$ cat src/rtl/calci_mc_alu_core_if.sv
`default_nettype none
// ============================================================================
// Module   : calci_mc_alu_core_if
// Brief    : Per-channel command bus and shared response bus of the ALU core.
// Revision : 1.0 - initial release
// ============================================================================
interface calci_mc_alu_core_if #(
    parameter int W  = 8,
    parameter int CH = 4
);
    localparam int c_chw = $clog2(CH);

    logic [CH-1:0]    in_valid;
    logic [CH-1:0]    in_ready;
    logic [CH*3-1:0]  in_op;
    logic [CH*W-1:0]  in_a;
    logic [CH*W-1:0]  in_b;
    logic             out_valid;
    logic             out_ready;
    logic [c_chw-1:0] out_ch;
    logic [2*W-1:0]   out_res;
    logic             out_ovf;
    logic             out_err;

    modport master (
        output in_valid, in_op, in_a, in_b, out_ready,
        input  in_ready, out_valid, out_ch, out_res, out_ovf, out_err
    );

    modport slave (
        input  in_valid, in_op, in_a, in_b, out_ready,
        output in_ready, out_valid, out_ch, out_res, out_ovf, out_err
    );
endinterface
`default_nettype wire

$ cat src/rtl/calci_mc_alu_core.sv
`default_nettype none
// ============================================================================
// Module   : calci_mc_alu_core
// Brief    : Multi-channel unsigned ALU; round-robin arbiter over CH request
//            channels feeding single-cycle ops and a restoring divider.
// Revision : 1.0 - initial release
// ============================================================================
module calci_mc_alu_core #(
    parameter int W      = 8,
    parameter int CH     = 4,
    parameter bit SAT_EN = 1'b0
) (
    input wire                 clk,
    input wire                 rst_n,
    calci_mc_alu_core_if.slave bus
);
    localparam int c_chw  = $clog2(CH);
    localparam int c_cntw = $clog2(W + 1);

    localparam logic [1:0] c_st_idle = 2'd0;
    localparam logic [1:0] c_st_exec = 2'd1;
    localparam logic [1:0] c_st_div  = 2'd2;
    localparam logic [1:0] c_st_resp = 2'd3;

    localparam logic [2:0] c_op_add = 3'd0;
    localparam logic [2:0] c_op_sub = 3'd1;
    localparam logic [2:0] c_op_mul = 3'd2;
    localparam logic [2:0] c_op_div = 3'd3;
    localparam logic [2:0] c_op_mod = 3'd4;
    localparam logic [2:0] c_op_and = 3'd5;
    localparam logic [2:0] c_op_or  = 3'd6;
    localparam logic [2:0] c_op_xor = 3'd7;

    logic [1:0]        r_state;
    logic [c_chw-1:0]  r_rr_ptr;
    logic [2:0]        r_op;
    logic [W-1:0]      r_a;
    logic [W-1:0]      r_b;
    logic [W-1:0]      r_rem;
    logic [W-1:0]      r_quo;
    logic [c_cntw-1:0] r_cnt;
    logic              r_valid;
    logic [c_chw-1:0]  r_ch;
    logic [2*W-1:0]    r_res;
    logic              r_ovf;
    logic              r_err;

    logic [2:0]        w_op_arr [CH];
    logic [W-1:0]      w_a_arr  [CH];
    logic [W-1:0]      w_b_arr  [CH];

    for (genvar gi = 0; gi < CH; gi++) begin : g_unpack
        assign w_op_arr[gi] = bus.in_op[3*gi +: 3];
        assign w_a_arr[gi]  = bus.in_a[W*gi +: W];
        assign w_b_arr[gi]  = bus.in_b[W*gi +: W];
    end

    // Round-robin search from r_rr_ptr+1; scanning downward lets the nearest hit win.
    int               w_idx;
    logic [c_chw-1:0] w_sel;
    logic [c_chw-1:0] w_gnt;
    logic             w_gnt_vld;

    always_comb begin
        w_idx     = 0;
        w_sel     = '0;
        w_gnt     = '0;
        w_gnt_vld = 1'b0;
        for (int k = CH; k >= 1; k--) begin
            w_idx = (int'(r_rr_ptr) + k) % CH;
            w_sel = c_chw'(w_idx);
            if (bus.in_valid[w_sel]) begin
                w_gnt     = w_sel;
                w_gnt_vld = 1'b1;
            end
        end
    end

    logic [CH-1:0] w_ready;

    always_comb begin
        w_ready = '0;
        if (rst_n && (r_state == c_st_idle) && w_gnt_vld) begin
            w_ready[w_gnt] = 1'b1;
        end
    end

    logic [2:0]   w_sel_op;
    logic [W-1:0] w_sel_a;
    logic [W-1:0] w_sel_b;
    logic         w_to_div;

    assign w_sel_op = w_op_arr[w_gnt];
    assign w_sel_a  = w_a_arr[w_gnt];
    assign w_sel_b  = w_b_arr[w_gnt];
    assign w_to_div = ((w_sel_op == c_op_div) || (w_sel_op == c_op_mod)) && (w_sel_b != '0);

    logic [W:0]     w_sum;
    logic [W:0]     w_diff;
    logic [2*W-1:0] w_prod;
    logic [2*W-1:0] w_res;
    logic           w_ovf;
    logic           w_err;

    assign w_sum  = {1'b0, r_a} + {1'b0, r_b};
    assign w_diff = {1'b0, r_a} - {1'b0, r_b};
    assign w_prod = {{W{1'b0}}, r_a} * {{W{1'b0}}, r_b};

    always_comb begin
        w_res = '0;
        w_ovf = 1'b0;
        w_err = 1'b0;
        case (r_op)
            c_op_add: begin
                w_ovf = w_sum[W];
                if (SAT_EN && w_sum[W]) w_res = {{W{1'b0}}, {W{1'b1}}};
                else                    w_res = {{(W-1){1'b0}}, w_sum};
            end
            c_op_sub: begin
                w_ovf = w_diff[W];
                if (SAT_EN && w_diff[W]) w_res = '0;
                else                     w_res = {{W{1'b0}}, w_diff[W-1:0]};
            end
            c_op_mul: begin
                w_res = w_prod;
                w_ovf = |w_prod[2*W-1:W];
            end
            // Divide ops only reach EXEC when the divisor is zero.
            c_op_div, c_op_mod: w_err = 1'b1;
            c_op_and: w_res = {{W{1'b0}}, r_a & r_b};
            c_op_or:  w_res = {{W{1'b0}}, r_a | r_b};
            c_op_xor: w_res = {{W{1'b0}}, r_a ^ r_b};
            default:  w_res = '0;
        endcase
    end

    logic [W:0]   w_trial;
    logic [W:0]   w_trial_sub;
    logic         w_qbit;
    logic [W-1:0] w_rem_nxt;

    assign w_trial     = {r_rem, r_quo[W-1]};
    assign w_trial_sub = w_trial - {1'b0, r_b};
    assign w_qbit      = ~w_trial_sub[W];
    assign w_rem_nxt   = w_qbit ? w_trial_sub[W-1:0] : w_trial[W-1:0];

    always_ff @(posedge clk or negedge rst_n) begin
        if (!rst_n) begin
            r_state  <= c_st_idle;
            r_rr_ptr <= c_chw'(CH - 1);
            r_op     <= '0;
            r_a      <= '0;
            r_b      <= '0;
            r_rem    <= '0;
            r_quo    <= '0;
            r_cnt    <= '0;
            r_valid  <= 1'b0;
            r_ch     <= '0;
            r_res    <= '0;
            r_ovf    <= 1'b0;
            r_err    <= 1'b0;
        end else begin
            case (r_state)
                c_st_idle: begin
                    if (w_gnt_vld) begin
                        r_op     <= w_sel_op;
                        r_a      <= w_sel_a;
                        r_b      <= w_sel_b;
                        r_ch     <= w_gnt;
                        r_rr_ptr <= w_gnt;
                        r_rem    <= '0;
                        r_quo    <= w_sel_a;
                        r_cnt    <= '0;
                        r_state  <= w_to_div ? c_st_div : c_st_exec;
                    end
                end
                c_st_exec: begin
                    r_res   <= w_res;
                    r_ovf   <= w_ovf;
                    r_err   <= w_err;
                    r_valid <= 1'b1;
                    r_state <= c_st_resp;
                end
                c_st_div: begin
                    // r_quo shifts the dividend out while quotient bits shift in.
                    if (r_cnt == c_cntw'(W)) begin
                        r_res   <= (r_op == c_op_div) ? {r_rem, r_quo} : {{W{1'b0}}, r_rem};
                        r_ovf   <= 1'b0;
                        r_err   <= 1'b0;
                        r_valid <= 1'b1;
                        r_state <= c_st_resp;
                    end else begin
                        r_rem <= w_rem_nxt;
                        r_quo <= {r_quo[W-2:0], w_qbit};
                        r_cnt <= r_cnt + 1'b1;
                    end
                end
                c_st_resp: begin
                    if (bus.out_ready) begin
                        r_valid <= 1'b0;
                        r_state <= c_st_idle;
                    end
                end
                default: r_state <= c_st_idle;
            endcase
        end
    end

    assign bus.in_ready  = w_ready;
    assign bus.out_valid = r_valid;
    assign bus.out_ch    = r_ch;
    assign bus.out_res   = r_res;
    assign bus.out_ovf   = r_ovf;
    assign bus.out_err   = r_err;
endmodule
`default_nettype wire

$ cat src/flat_wrapper.sv
// flat-port wrapper written by rule: the top's interface ports become plain ports
module calci_mc_alu_core_flat 
#(
    parameter int W      = 8,
    parameter int CH     = 4,
    parameter bit SAT_EN = 1'b0
)
  (clk, rst_n, bus_in_valid, bus_in_op, bus_in_a, bus_in_b, bus_out_ready, bus_in_ready, bus_out_valid, bus_out_ch, bus_out_res, bus_out_ovf, bus_out_err);
  calci_mc_alu_core_if #(.W(W), .CH(CH)) bus_i ();
  input wire clk;
  input wire rst_n;
  input wire logic [$bits(bus_i.in_valid)-1:0] bus_in_valid;
  input wire logic [$bits(bus_i.in_op)-1:0] bus_in_op;
  input wire logic [$bits(bus_i.in_a)-1:0] bus_in_a;
  input wire logic [$bits(bus_i.in_b)-1:0] bus_in_b;
  input wire logic [$bits(bus_i.out_ready)-1:0] bus_out_ready;
  output wire logic [$bits(bus_i.in_ready)-1:0] bus_in_ready;
  output wire logic [$bits(bus_i.out_valid)-1:0] bus_out_valid;
  output wire logic [$bits(bus_i.out_ch)-1:0] bus_out_ch;
  output wire logic [$bits(bus_i.out_res)-1:0] bus_out_res;
  output wire logic [$bits(bus_i.out_ovf)-1:0] bus_out_ovf;
  output wire logic [$bits(bus_i.out_err)-1:0] bus_out_err;
  assign bus_i.in_valid = bus_in_valid;
  assign bus_i.in_op = bus_in_op;
  assign bus_i.in_a = bus_in_a;
  assign bus_i.in_b = bus_in_b;
  assign bus_i.out_ready = bus_out_ready;
  assign bus_in_ready = bus_i.in_ready;
  assign bus_out_valid = bus_i.out_valid;
  assign bus_out_ch = bus_i.out_ch;
  assign bus_out_res = bus_i.out_res;
  assign bus_out_ovf = bus_i.out_ovf;
  assign bus_out_err = bus_i.out_err;
  calci_mc_alu_core #(.W(W), .CH(CH), .SAT_EN(SAT_EN)) u_core (.clk(clk), .rst_n(rst_n), .bus(bus_i));
endmodule
$ cat config.mk
export PLATFORM = asap7
export DESIGN_NAME = calci_mc_alu_core_flat
export DESIGN_NICKNAME = d
export VERILOG_FILES = /design/src/rtl/calci_mc_alu_core_if.sv /design/src/rtl/calci_mc_alu_core.sv /design/src/flat_wrapper.sv
export SDC_FILE = /design/constraint.sdc
export NUM_CORES = 1
export LEC_CHECK = 0
export BUFFER_PORTS_ARGS = -buffer_cell BUFx2_ASAP7_75t_R
export CAP_MARGIN = 15
export CORE_MARGIN = 1.5
export CORE_UTILIZATION = 55
export CORNER = WC
export CTS_CLUSTER_DIAMETER = 20
export DETAILED_ROUTE_END_ITERATION = 8
export GPL_TIMING_DRIVEN = 0
export PLACE_DENSITY = 0.85
export SLEW_MARGIN = 20
export SYNTH_ARGS = -nofsm -noshare
export SYNTH_HDL_FRONTEND = slang
export SYNTH_SLANG_ARGS = --single-unit
$ cat constraint.sdc
# times in ps, capacitances in fF
create_clock -name clk -period 1960 [get_ports clk]
set_input_delay 392 -clock clk [delete_from_list [all_inputs] [get_ports clk]]
set_output_delay 392 -clock clk [all_outputs]
set_load 5 [all_outputs]
**Yosys cells after proc, flatten, opt, wreduce, memory -nomap -nowiden**

Index checks and enable logic that the tools add are counted.

- Output and inout bits: 25
- Bits of input ports: 83
- Register bits after elaboration: 64

- Bitwise logic cells: 5
- Equality and inequality tests: 17
- $add $sub $neg: 8
- Muxes and demuxes: 55
- Multipliers: 1
- Order comparisons: 7
- Reductions and logical operators: 18

Operator list:

| operator | count |
|---|---|
| one-hot mux 16 bit (6 select lines) | 1 |
| two-way mux 8 bit | 9 |
| binary-select mux 8 bit (select 2 bit) | 2 |
| two-way mux 16 bit | 2 |
| one-hot mux 16 bit (2 select lines) | 1 |
| one-hot mux 8 bit (2 select lines) | 2 |
| multiplier 8 x 8 -> 16 bit | 1 |
| two-way mux 2 bit | 8 |
| == test 3 bit, second input constant | 5 |
| less-than comparator 2 x 3 -> 1 bit, second input constant | 5 |
| two-way mux 1 bit | 13 |
| two-way mux 4 bit | 3 |
| adder 8 x 8 -> 9 bit | 1 |
| == test 3 x 2 -> 1 bit, second input constant | 3 |
| AND reduction 3 bit | 3 |
| subtractor 8 x 8 -> 9 bit | 1 |
| subtractor 9 x 8 -> 9 bit | 1 |
| bitwise AND 8 bit | 1 |
| binary-select mux 1 bit (select 2 bit) | 4 |
| bitwise OR 8 bit | 1 |
| one-hot mux 2 bit (4 select lines) | 1 |
| one-hot mux 4 bit (2 select lines) | 1 |
| nonzero test 8 bit | 1 |
| OR reduction 8 bit | 1 |
| 27 further kinds | 40 |

**Longest topological paths before layout**

Gate-level depths: netlist (run 1).

- Word-level depth: 17
- Gate-level depth with buffers: 19
- Gate-level depth less buffers: 18

**Least setup slack after synthesis (run 1)**

Ideal clock, no wire load.

- Path kind: register to register
- Start point: register u_core.r_b[6]
- End point: register u_core.r_res[15] (netlist: u_core.bus.out_res[15])
- Data required time: 1,922.2 ps
- Stages on the path, launching flop included: 20
- Arrival time: 1,058.7 ps
- Setup time: 37.8 ps
- Buffers on the path: 2
- Slack: 863.5 ps
- Cells stage by stage: DFFASRHQNx1 -> BUFx4f -> BUFx2 -> NOR2x1 -> FAx1 -> INVx1 -> FAx1 -> INVx1 -> FAx1 -> INVx1 -> FAx1 -> XOR2x2 -> INVx1 -> OR4x2 -> AO221x1 -> AND4x1 -> AO211x2 -> AO21x1 -> OA211x2 -> AOI21x1

- Cells in the longest elaborated chain, start to end: 3

Ends and longest elaborated chain:

| what | line | text |
|---|---|---|
| from (decl) | calci_mc_alu_core.sv:38 | `logic [W-1:0] r_b;` |
| from (signal assigned) | calci_mc_alu_core.sv:168 | `r_b <= w_sel_b;` |
| multiplier 8 x 8 -> 16 bit | calci_mc_alu_core.sv:107 | `assign w_prod = {{W{1'b0}}, r_a} * {{W{1'b0}}, r_b};` |
| one-hot mux 16 bit (6 select lines) | calci_mc_alu_core.sv:113 | `case (r_op)` |
| one-hot mux 16 bit (2 select lines) | calci_mc_alu_core.sv:163 | `case (r_state)` |
| to (signal assigned) | calci_mc_alu_core.sv:178 | `r_res <= w_res;` |
| to (signal assigned) | calci_mc_alu_core.sv:187 | `r_res <= (r_op == c_op_div) ? {r_rem, r_quo} : {{W{1'b0}}, r_rem};` |
| to (decl) | calci_mc_alu_core.sv:44 | `logic [2*W-1:0] r_res;` |

Every way passes these cells.
A chain may end at the register's enable or synchronous reset.

**Worst setup path after layout (run 1)**

- Start point: register u_core.r_b[7]
- End point: register u_core.r_res[15] (netlist: u_core.bus.out_res[15])

Same word-level chain as after synthesis.

==> flow_metrics.py, run 1 <==
metrics = {
    "synth": {
        "netlist_area_sq_um": 108,
        "synthDistinctLibCells": 37,
        "ys_seq_elements": 64,
        "synth_top_cells_by_count": "INVx1, NOR2x1, AO21x1, DFFASRHQNx1, BUFx2",
        "synth_top_flop_cell": "DFFASRHQNx1",
        "synth_top_area_cell": "DFFASRHQNx1",
        "syn_avg_cell_area_sq_um": 0.121,
        "ys_async_sr_fraction": 1.00,
        "syn_inst": 889,
        "synth_most_common_cell": "INVx1",
        "synth_area_leaders": "DFFASRHQNx1, FAx1, NOR2x1, AO21x1, XNOR2x2",
        "synth_top_area_share": 0.226,
        "seq_area_frac_synth": 0.226,
        "yosys_warnings": 1,
    },
    "timing": {
        "setup_viol": 0,
        "drv_slew": 0,
        "rsz0062_at_grt": "no",
        "tns_ps": 0,
        "finalCritPeriodShare": 0.610,
        "finClkSkew_ps": 6.89,
        "fin_crit_ps": 1195,
        "slew_headroom": 0.268,
        "tightest_slew_ps": 234,
        "hold_violations": 0,
        "hold_ws_ps": 82.9,
        "fmax_mhz": 837,
    },
    "cts": {
        "clock_latency_ps": 94,
        "clock_path_buffers": 2,
        "root_buffer": "BUFx4",
        "cts_tree": "built",
        "postCtsSetupBuffers": 0,
        "clkSinkCount": 64,
        "h-tree-depth": 3,
        "clk_pin_slew_ps": 30,
        "postCtsHoldBufs": 0,
        "cts_resized": 0,
        "cts-buffers-inserted": 9,
    },
    "drt": {
        "m3_length_microns": 1210,
        "wl_m2_microns": 788,
        "dr.pass1.iters": 4,
        "drt_iter0_markers": 197,
        "ant_nets": 0,
        "detail_route.vias_per_cell": 7.25,
        "wirelength_microns": 2420,
        "wire_per_inst_microns": 2.06,
        "routed-wl-m4_microns": 379,
        "routed-via-count": 8537,
        "drc": 0,
    },
    "final_layout": {
        "fin_nets": 1203,
        "antenna_cells": 0,
        "area_growth_pct": 14.7,
        "drive_gt1_frac": 0.366,
    },
    "global_route": {
        "grt_pass1_vias": 7712,
        "grt.overflow.total": 0,
        "grt_usage": 0.102,
        "grt_max_degree": 32,
        "grt_pass1_wl_microns": 3810,
    },
    "setup_path": {
        "worstPathRequired_ps": 2023,
        "worstPathArrival_ps": 1258,
        "worstSetupPathType": "register to register",
        "cp-end-kind": "register",
        "cp-start-kind": "register",
        "worstPathMaxFanout": 10,
    },
    "die": {
        "start_util": 0.561,
        "row_count": 51,
        "die_area_sq_um": 288,
        "coreArea_sq_um": 192,
        "die_h_microns": 17.0,
        "die_w_microns": 17.0,
        "ios": 108,
    },
    "outcome": {
        "status": "finished, final reports clean",
    },
    "placed_design": {
        "numPortBuffers": 107,
        "hpwl_microns": 2010,
        "routabilityCongestion": 0.600,
    },
    "run": {
        "drv_cap": 0,
    },
    "min_path": {
        "hp-class": "register to register",
    },
}
cell type report:
class / instances / area (sq um)
Clock buffer: 13 / 1.47
Timing Repair Buffer: 109 / 8.47
Clock inverter: 2 / 0.146
Inverter: 118 / 5.16
Tap cell: 102 / 2.97
Fill cell: 1017 / 68.5
Multi-Input combinational cell: 642 / 73.3
Tie cell: 64 / 2.80
Buffer: 64 / 4.74
Sequential cell: 64 / 24.3
metal layers:
layer | part of all wire | track usage | vias up
M4 | 0.16 | 0.0407 | 50
M6 | 0 | 0 | 0
M2 | 0.33 | 0.231 | 4637
M7 | 0 | 0 | -
M3 | 0.50 | 0.210 | 664
M5 | 0.019 | 0.0161 | 0
M1 | - | - | 3186
worst max-delay path: stages (launching register included):
cell         delay [ps]
DFFASRHQNx1          93
BUFx3                49
BUFx2                71
NOR2x1               45
FAx1                 72
INVx1                30
FAx1                 65
INVx1                31
FAx1                 67
INVx1                30
FAx1                143
OA211x2             101
AO21x1               42
OR4x2                87
AO221x1              50
AND4x1               33
AO211x2              40
AO21x1               35
OA211x2              56
AOI21x1              20
cell usage in the layout, fill, tap and decap left out, drive strengths merged, types with 26 or more instances in the layout:
| cell type | netlist | final |
|---|---|---|
| XNOR2 | 39 | 39 |
| TIEHI | 1 | 64 |
| NOR2 | 96 | 96 |
| AND3 | 51 | 51 |
| OA21 | 45 | 45 |
| DFFASRHQN | 64 | 64 |
| AO21 | 84 | 84 |
| FA | 48 | 48 |
| BUF | 64 | 186 |
| NAND2 | 33 | 33 |
| AND2 | 26 | 26 |
| INV | 118 | 120 |
| OA211 | 28 | 28 |
| OR3 | 26 | 26 |
cell families after synthesis:
| family | count (synthesis) | share of synthesized area |
|---|---|---|
| flip-flops | 64 | 0.226 |
| AND/OR/NAND/NOR | 273 | 0.227 |
| AO/OA/AOI/OAI | 247 | 0.258 |
| XOR/XNOR | 56 | 0.0841 |
| other | 1 | 0.000407 |
| buffers and inverters | 182 | 0.0921 |
| adder cells (fa/ha/maj) | 66 | 0.113 |
final timing paths:
check,start,end,slack [ps],cells past startpoint
worst max-delay path,u_core.r_b[7],u_core.bus.out_res[15],765,19
worst min-delay path,u_core.bus.out_res[7],u_core.bus.out_res[7],83,1
worst max register to register,u_core.r_b[7],u_core.bus.out_res[15],765,19
worst min register to register,u_core.bus.out_res[7],u_core.bus.out_res[7],83,1
max in group asynchronous,rst_n,u_core.r_rr_ptr[0],1516,3
min in group asynchronous,rst_n,u_core.bus.out_res[2],298,1
metrics by stage:
stage                util  std cells  worst slack (ps)  cell area, sq um
finish              0.643       1178               765               123
global route        0.643       1178               724               123
CTS                 0.643       1178               772               123
detailed placement  0.635       1163               775               122
global placement    0.631       1161               786               121
floorplan               -        952               863               110
sequential cells by signal, summed over array words and instances, names as in the netlist, 3 cells and up:
signal              flops
u_core.r_cnt            4
u_core.r_b              8
u_core.bus.out_res     16
u_core.r_quo            8
u_core.r_a              8
u_core.r_op             3
u_core.r_rem            8
Power of run 1 is left out: the tool's default activity adds up to more than one toggle a clock period on the data nets, which glitch-free logic cannot reach.
==> run 2, diff against run 1 <==
- clock period: 1960 -> 1200 ps (I/O delays scaled with it)
==> flow_metrics.py, run 2 (synthesis gave the netlist of run 1 again) <==
metrics = {
    "outcome": {
        "status": "finished, final reports clean",
    },
    "global_route": {
        "grt_usage": 0.102,
        "grt_pass1_vias": 7712,
        "grt_max_degree": 32,
        "grt.overflow.total": 0,
        "grt_pass1_wl_microns": 3810,
    },
    "setup_path": {
        "worstPathArrival_ps": 1213,
        "cp_slowest_cell": "FAx1",
        "crit_chain": "BUFx4f, BUFx2, NOR2x1, FAx1, INVx1, FAx1, INVx1, FAx1, INVx1, FAx1, XOR2x2, INVx1, OR4x2, AO221x1, AND4x1, AO211x2, AO21x1, OA211x2, AOI21x1",
        "worstPathRequired_ps": 1264,
        "cp-end-kind": "register",
        "cpPeakStageDelay_ps": 121,
        "worstPathMaxFanout": 10,
        "worstSetupPathType": "register to register",
        "cp-start-kind": "register",
    },
    "timing": {
        "rsz0062_at_grt": "no",
        "finalCritPeriodShare": 0.957,
        "worst_slack_ps": 51.0,
        "tns_ps": 0,
        "fmax_mhz": 870,
        "drv_slew": 0,
        "finClkSkew_ps": 6.80,
        "setup_viol": 0,
        "hold_violations": 0,
        "tightest_slew_ps": 234,
        "slew_headroom": 0.268,
        "fin_crit_ps": 1149,
    },
    "final_layout": {
        "final_common_cell": "BUFx2",
        "fillers": 1009,
        "mostFrequentLayoutCells": "BUFx2, INVx1, NOR2x1",
        "multi_input_area_sq_um": 73.3,
        "drive_gt1_frac": 0.370,
        "seq_area_sq_um": 24.3,
        "antenna_cells": 0,
        "fin_nets": 1209,
        "area_growth_pct": 15.1,
        "largest_register_ffs": 16,
    },
    "cts": {
        "cts_tree": "built",
        "clkSinkCount": 64,
        "clock_path_buffers": 2,
        "cts-buffers-inserted": 9,
        "h-tree-depth": 3,
        "cts_resized": 0,
        "root_buffer": "BUFx4",
        "clock_latency_ps": 94,
        "clk_pin_slew_ps": 29,
    },
    "drt": {
        "detail_route.vias_per_cell": 7.25,
        "ant_nets": 0,
        "dr.pass1.iters": 4,
        "drt_iter0_markers": 215,
        "wire_per_inst_microns": 2.05,
        "wirelength_microns": 2430,
        "routed-via-count": 8581,
        "drc": 0,
    },
    "die": {
        "start_util": 0.561,
        "ios": 108,
        "die_area_sq_um": 288,
        "row_count": 51,
        "die_h_microns": 17.0,
        "die_w_microns": 17.0,
        "coreArea_sq_um": 192,
    },
    "placed_design": {
        "routabilityCongestion": 0.600,
        "preCtsSetupSlack_ps": 15.1,
        "hpwl_microns": 2010,
        "numPortBuffers": 107,
    },
    "min_path": {
        "hp-class": "register to register",
    },
    "run": {
        "drv_cap": 0,
    },
}
run 2: cell count changes in the layout (fill, tap and decap cells not counted), sizes merged:
cell	previous run	this run
BUF	186	192
run 2: critical path, delay by kind of cell (launching register included):
kind            cells  cell delay [ps]
simple gates        3              156
compound gates      5              201
flops               1              109
xor+xnor            1               70
buf+inv             6              216
fa+ha+maj           4              363
run 2: cell type report:
type,count,area share
timing repair buffer,115,0.0721
clock inverter,2,0.00118
inverter,118,0.0417
buffer,64,0.0383
tie,64,0.0226
tap,102,0.0240
clock buffer,13,0.0119
sequential,64,0.196
multi-input combinational,642,0.592
run 2: layer usage:
| metal | share of wire | wire (microns) | vias up | GRT usage |
|---|---|---|---|---|
| M4 | 0.16 | 388 | 51 | 0.0407 |
| M5 | 0.018 | 45 | 0 | 0.0161 |
| M2 | 0.32 | 780 | 4666 | 0.231 |
| M3 | 0.50 | 1220 | 667 | 0.210 |
| M7 | 0 | 0 | - | 0 |
| M6 | 0 | 0 | 0 | 0 |
| M1 | - | - | 3197 | - |
run 2: worst paths after layout:
kind,from,to,slack [ps],cells past startpoint
setup / recovery,u_core.r_b[6],u_core.bus.out_res[15],51,19
hold / removal,u_core.bus.out_res[7],u_core.bus.out_res[7],83,1
setup reg to reg,u_core.r_b[6],u_core.bus.out_res[15],51,19
hold reg to reg,u_core.bus.out_res[7],u_core.bus.out_res[7],83,1
max in group asynchronous,rst_n,u_core.r_rr_ptr[0],910,3
min in group asynchronous,rst_n,u_core.bus.out_res[2],147,1
run 2: timing repair:
action / in CTS / in global routing
setup buffers: 0 / 6
endpoints found under the setup margin: 0 / 3
hold buffers: 0 / 0
run 2: metrics by stage:
stage	util	instance area, sq um	hold slack [ps]	cells
after detailed placement	0.635	122	83.5	1163
after global placement	0.631	121	83.5	1161
after global routing	0.645	124	85.9	1184
final	0.645	124	82.9	1184
after floorplan	-	110	79.6	952
after CTS	0.643	123	84.2	1178
Power of run 2 is left out for the same reason.
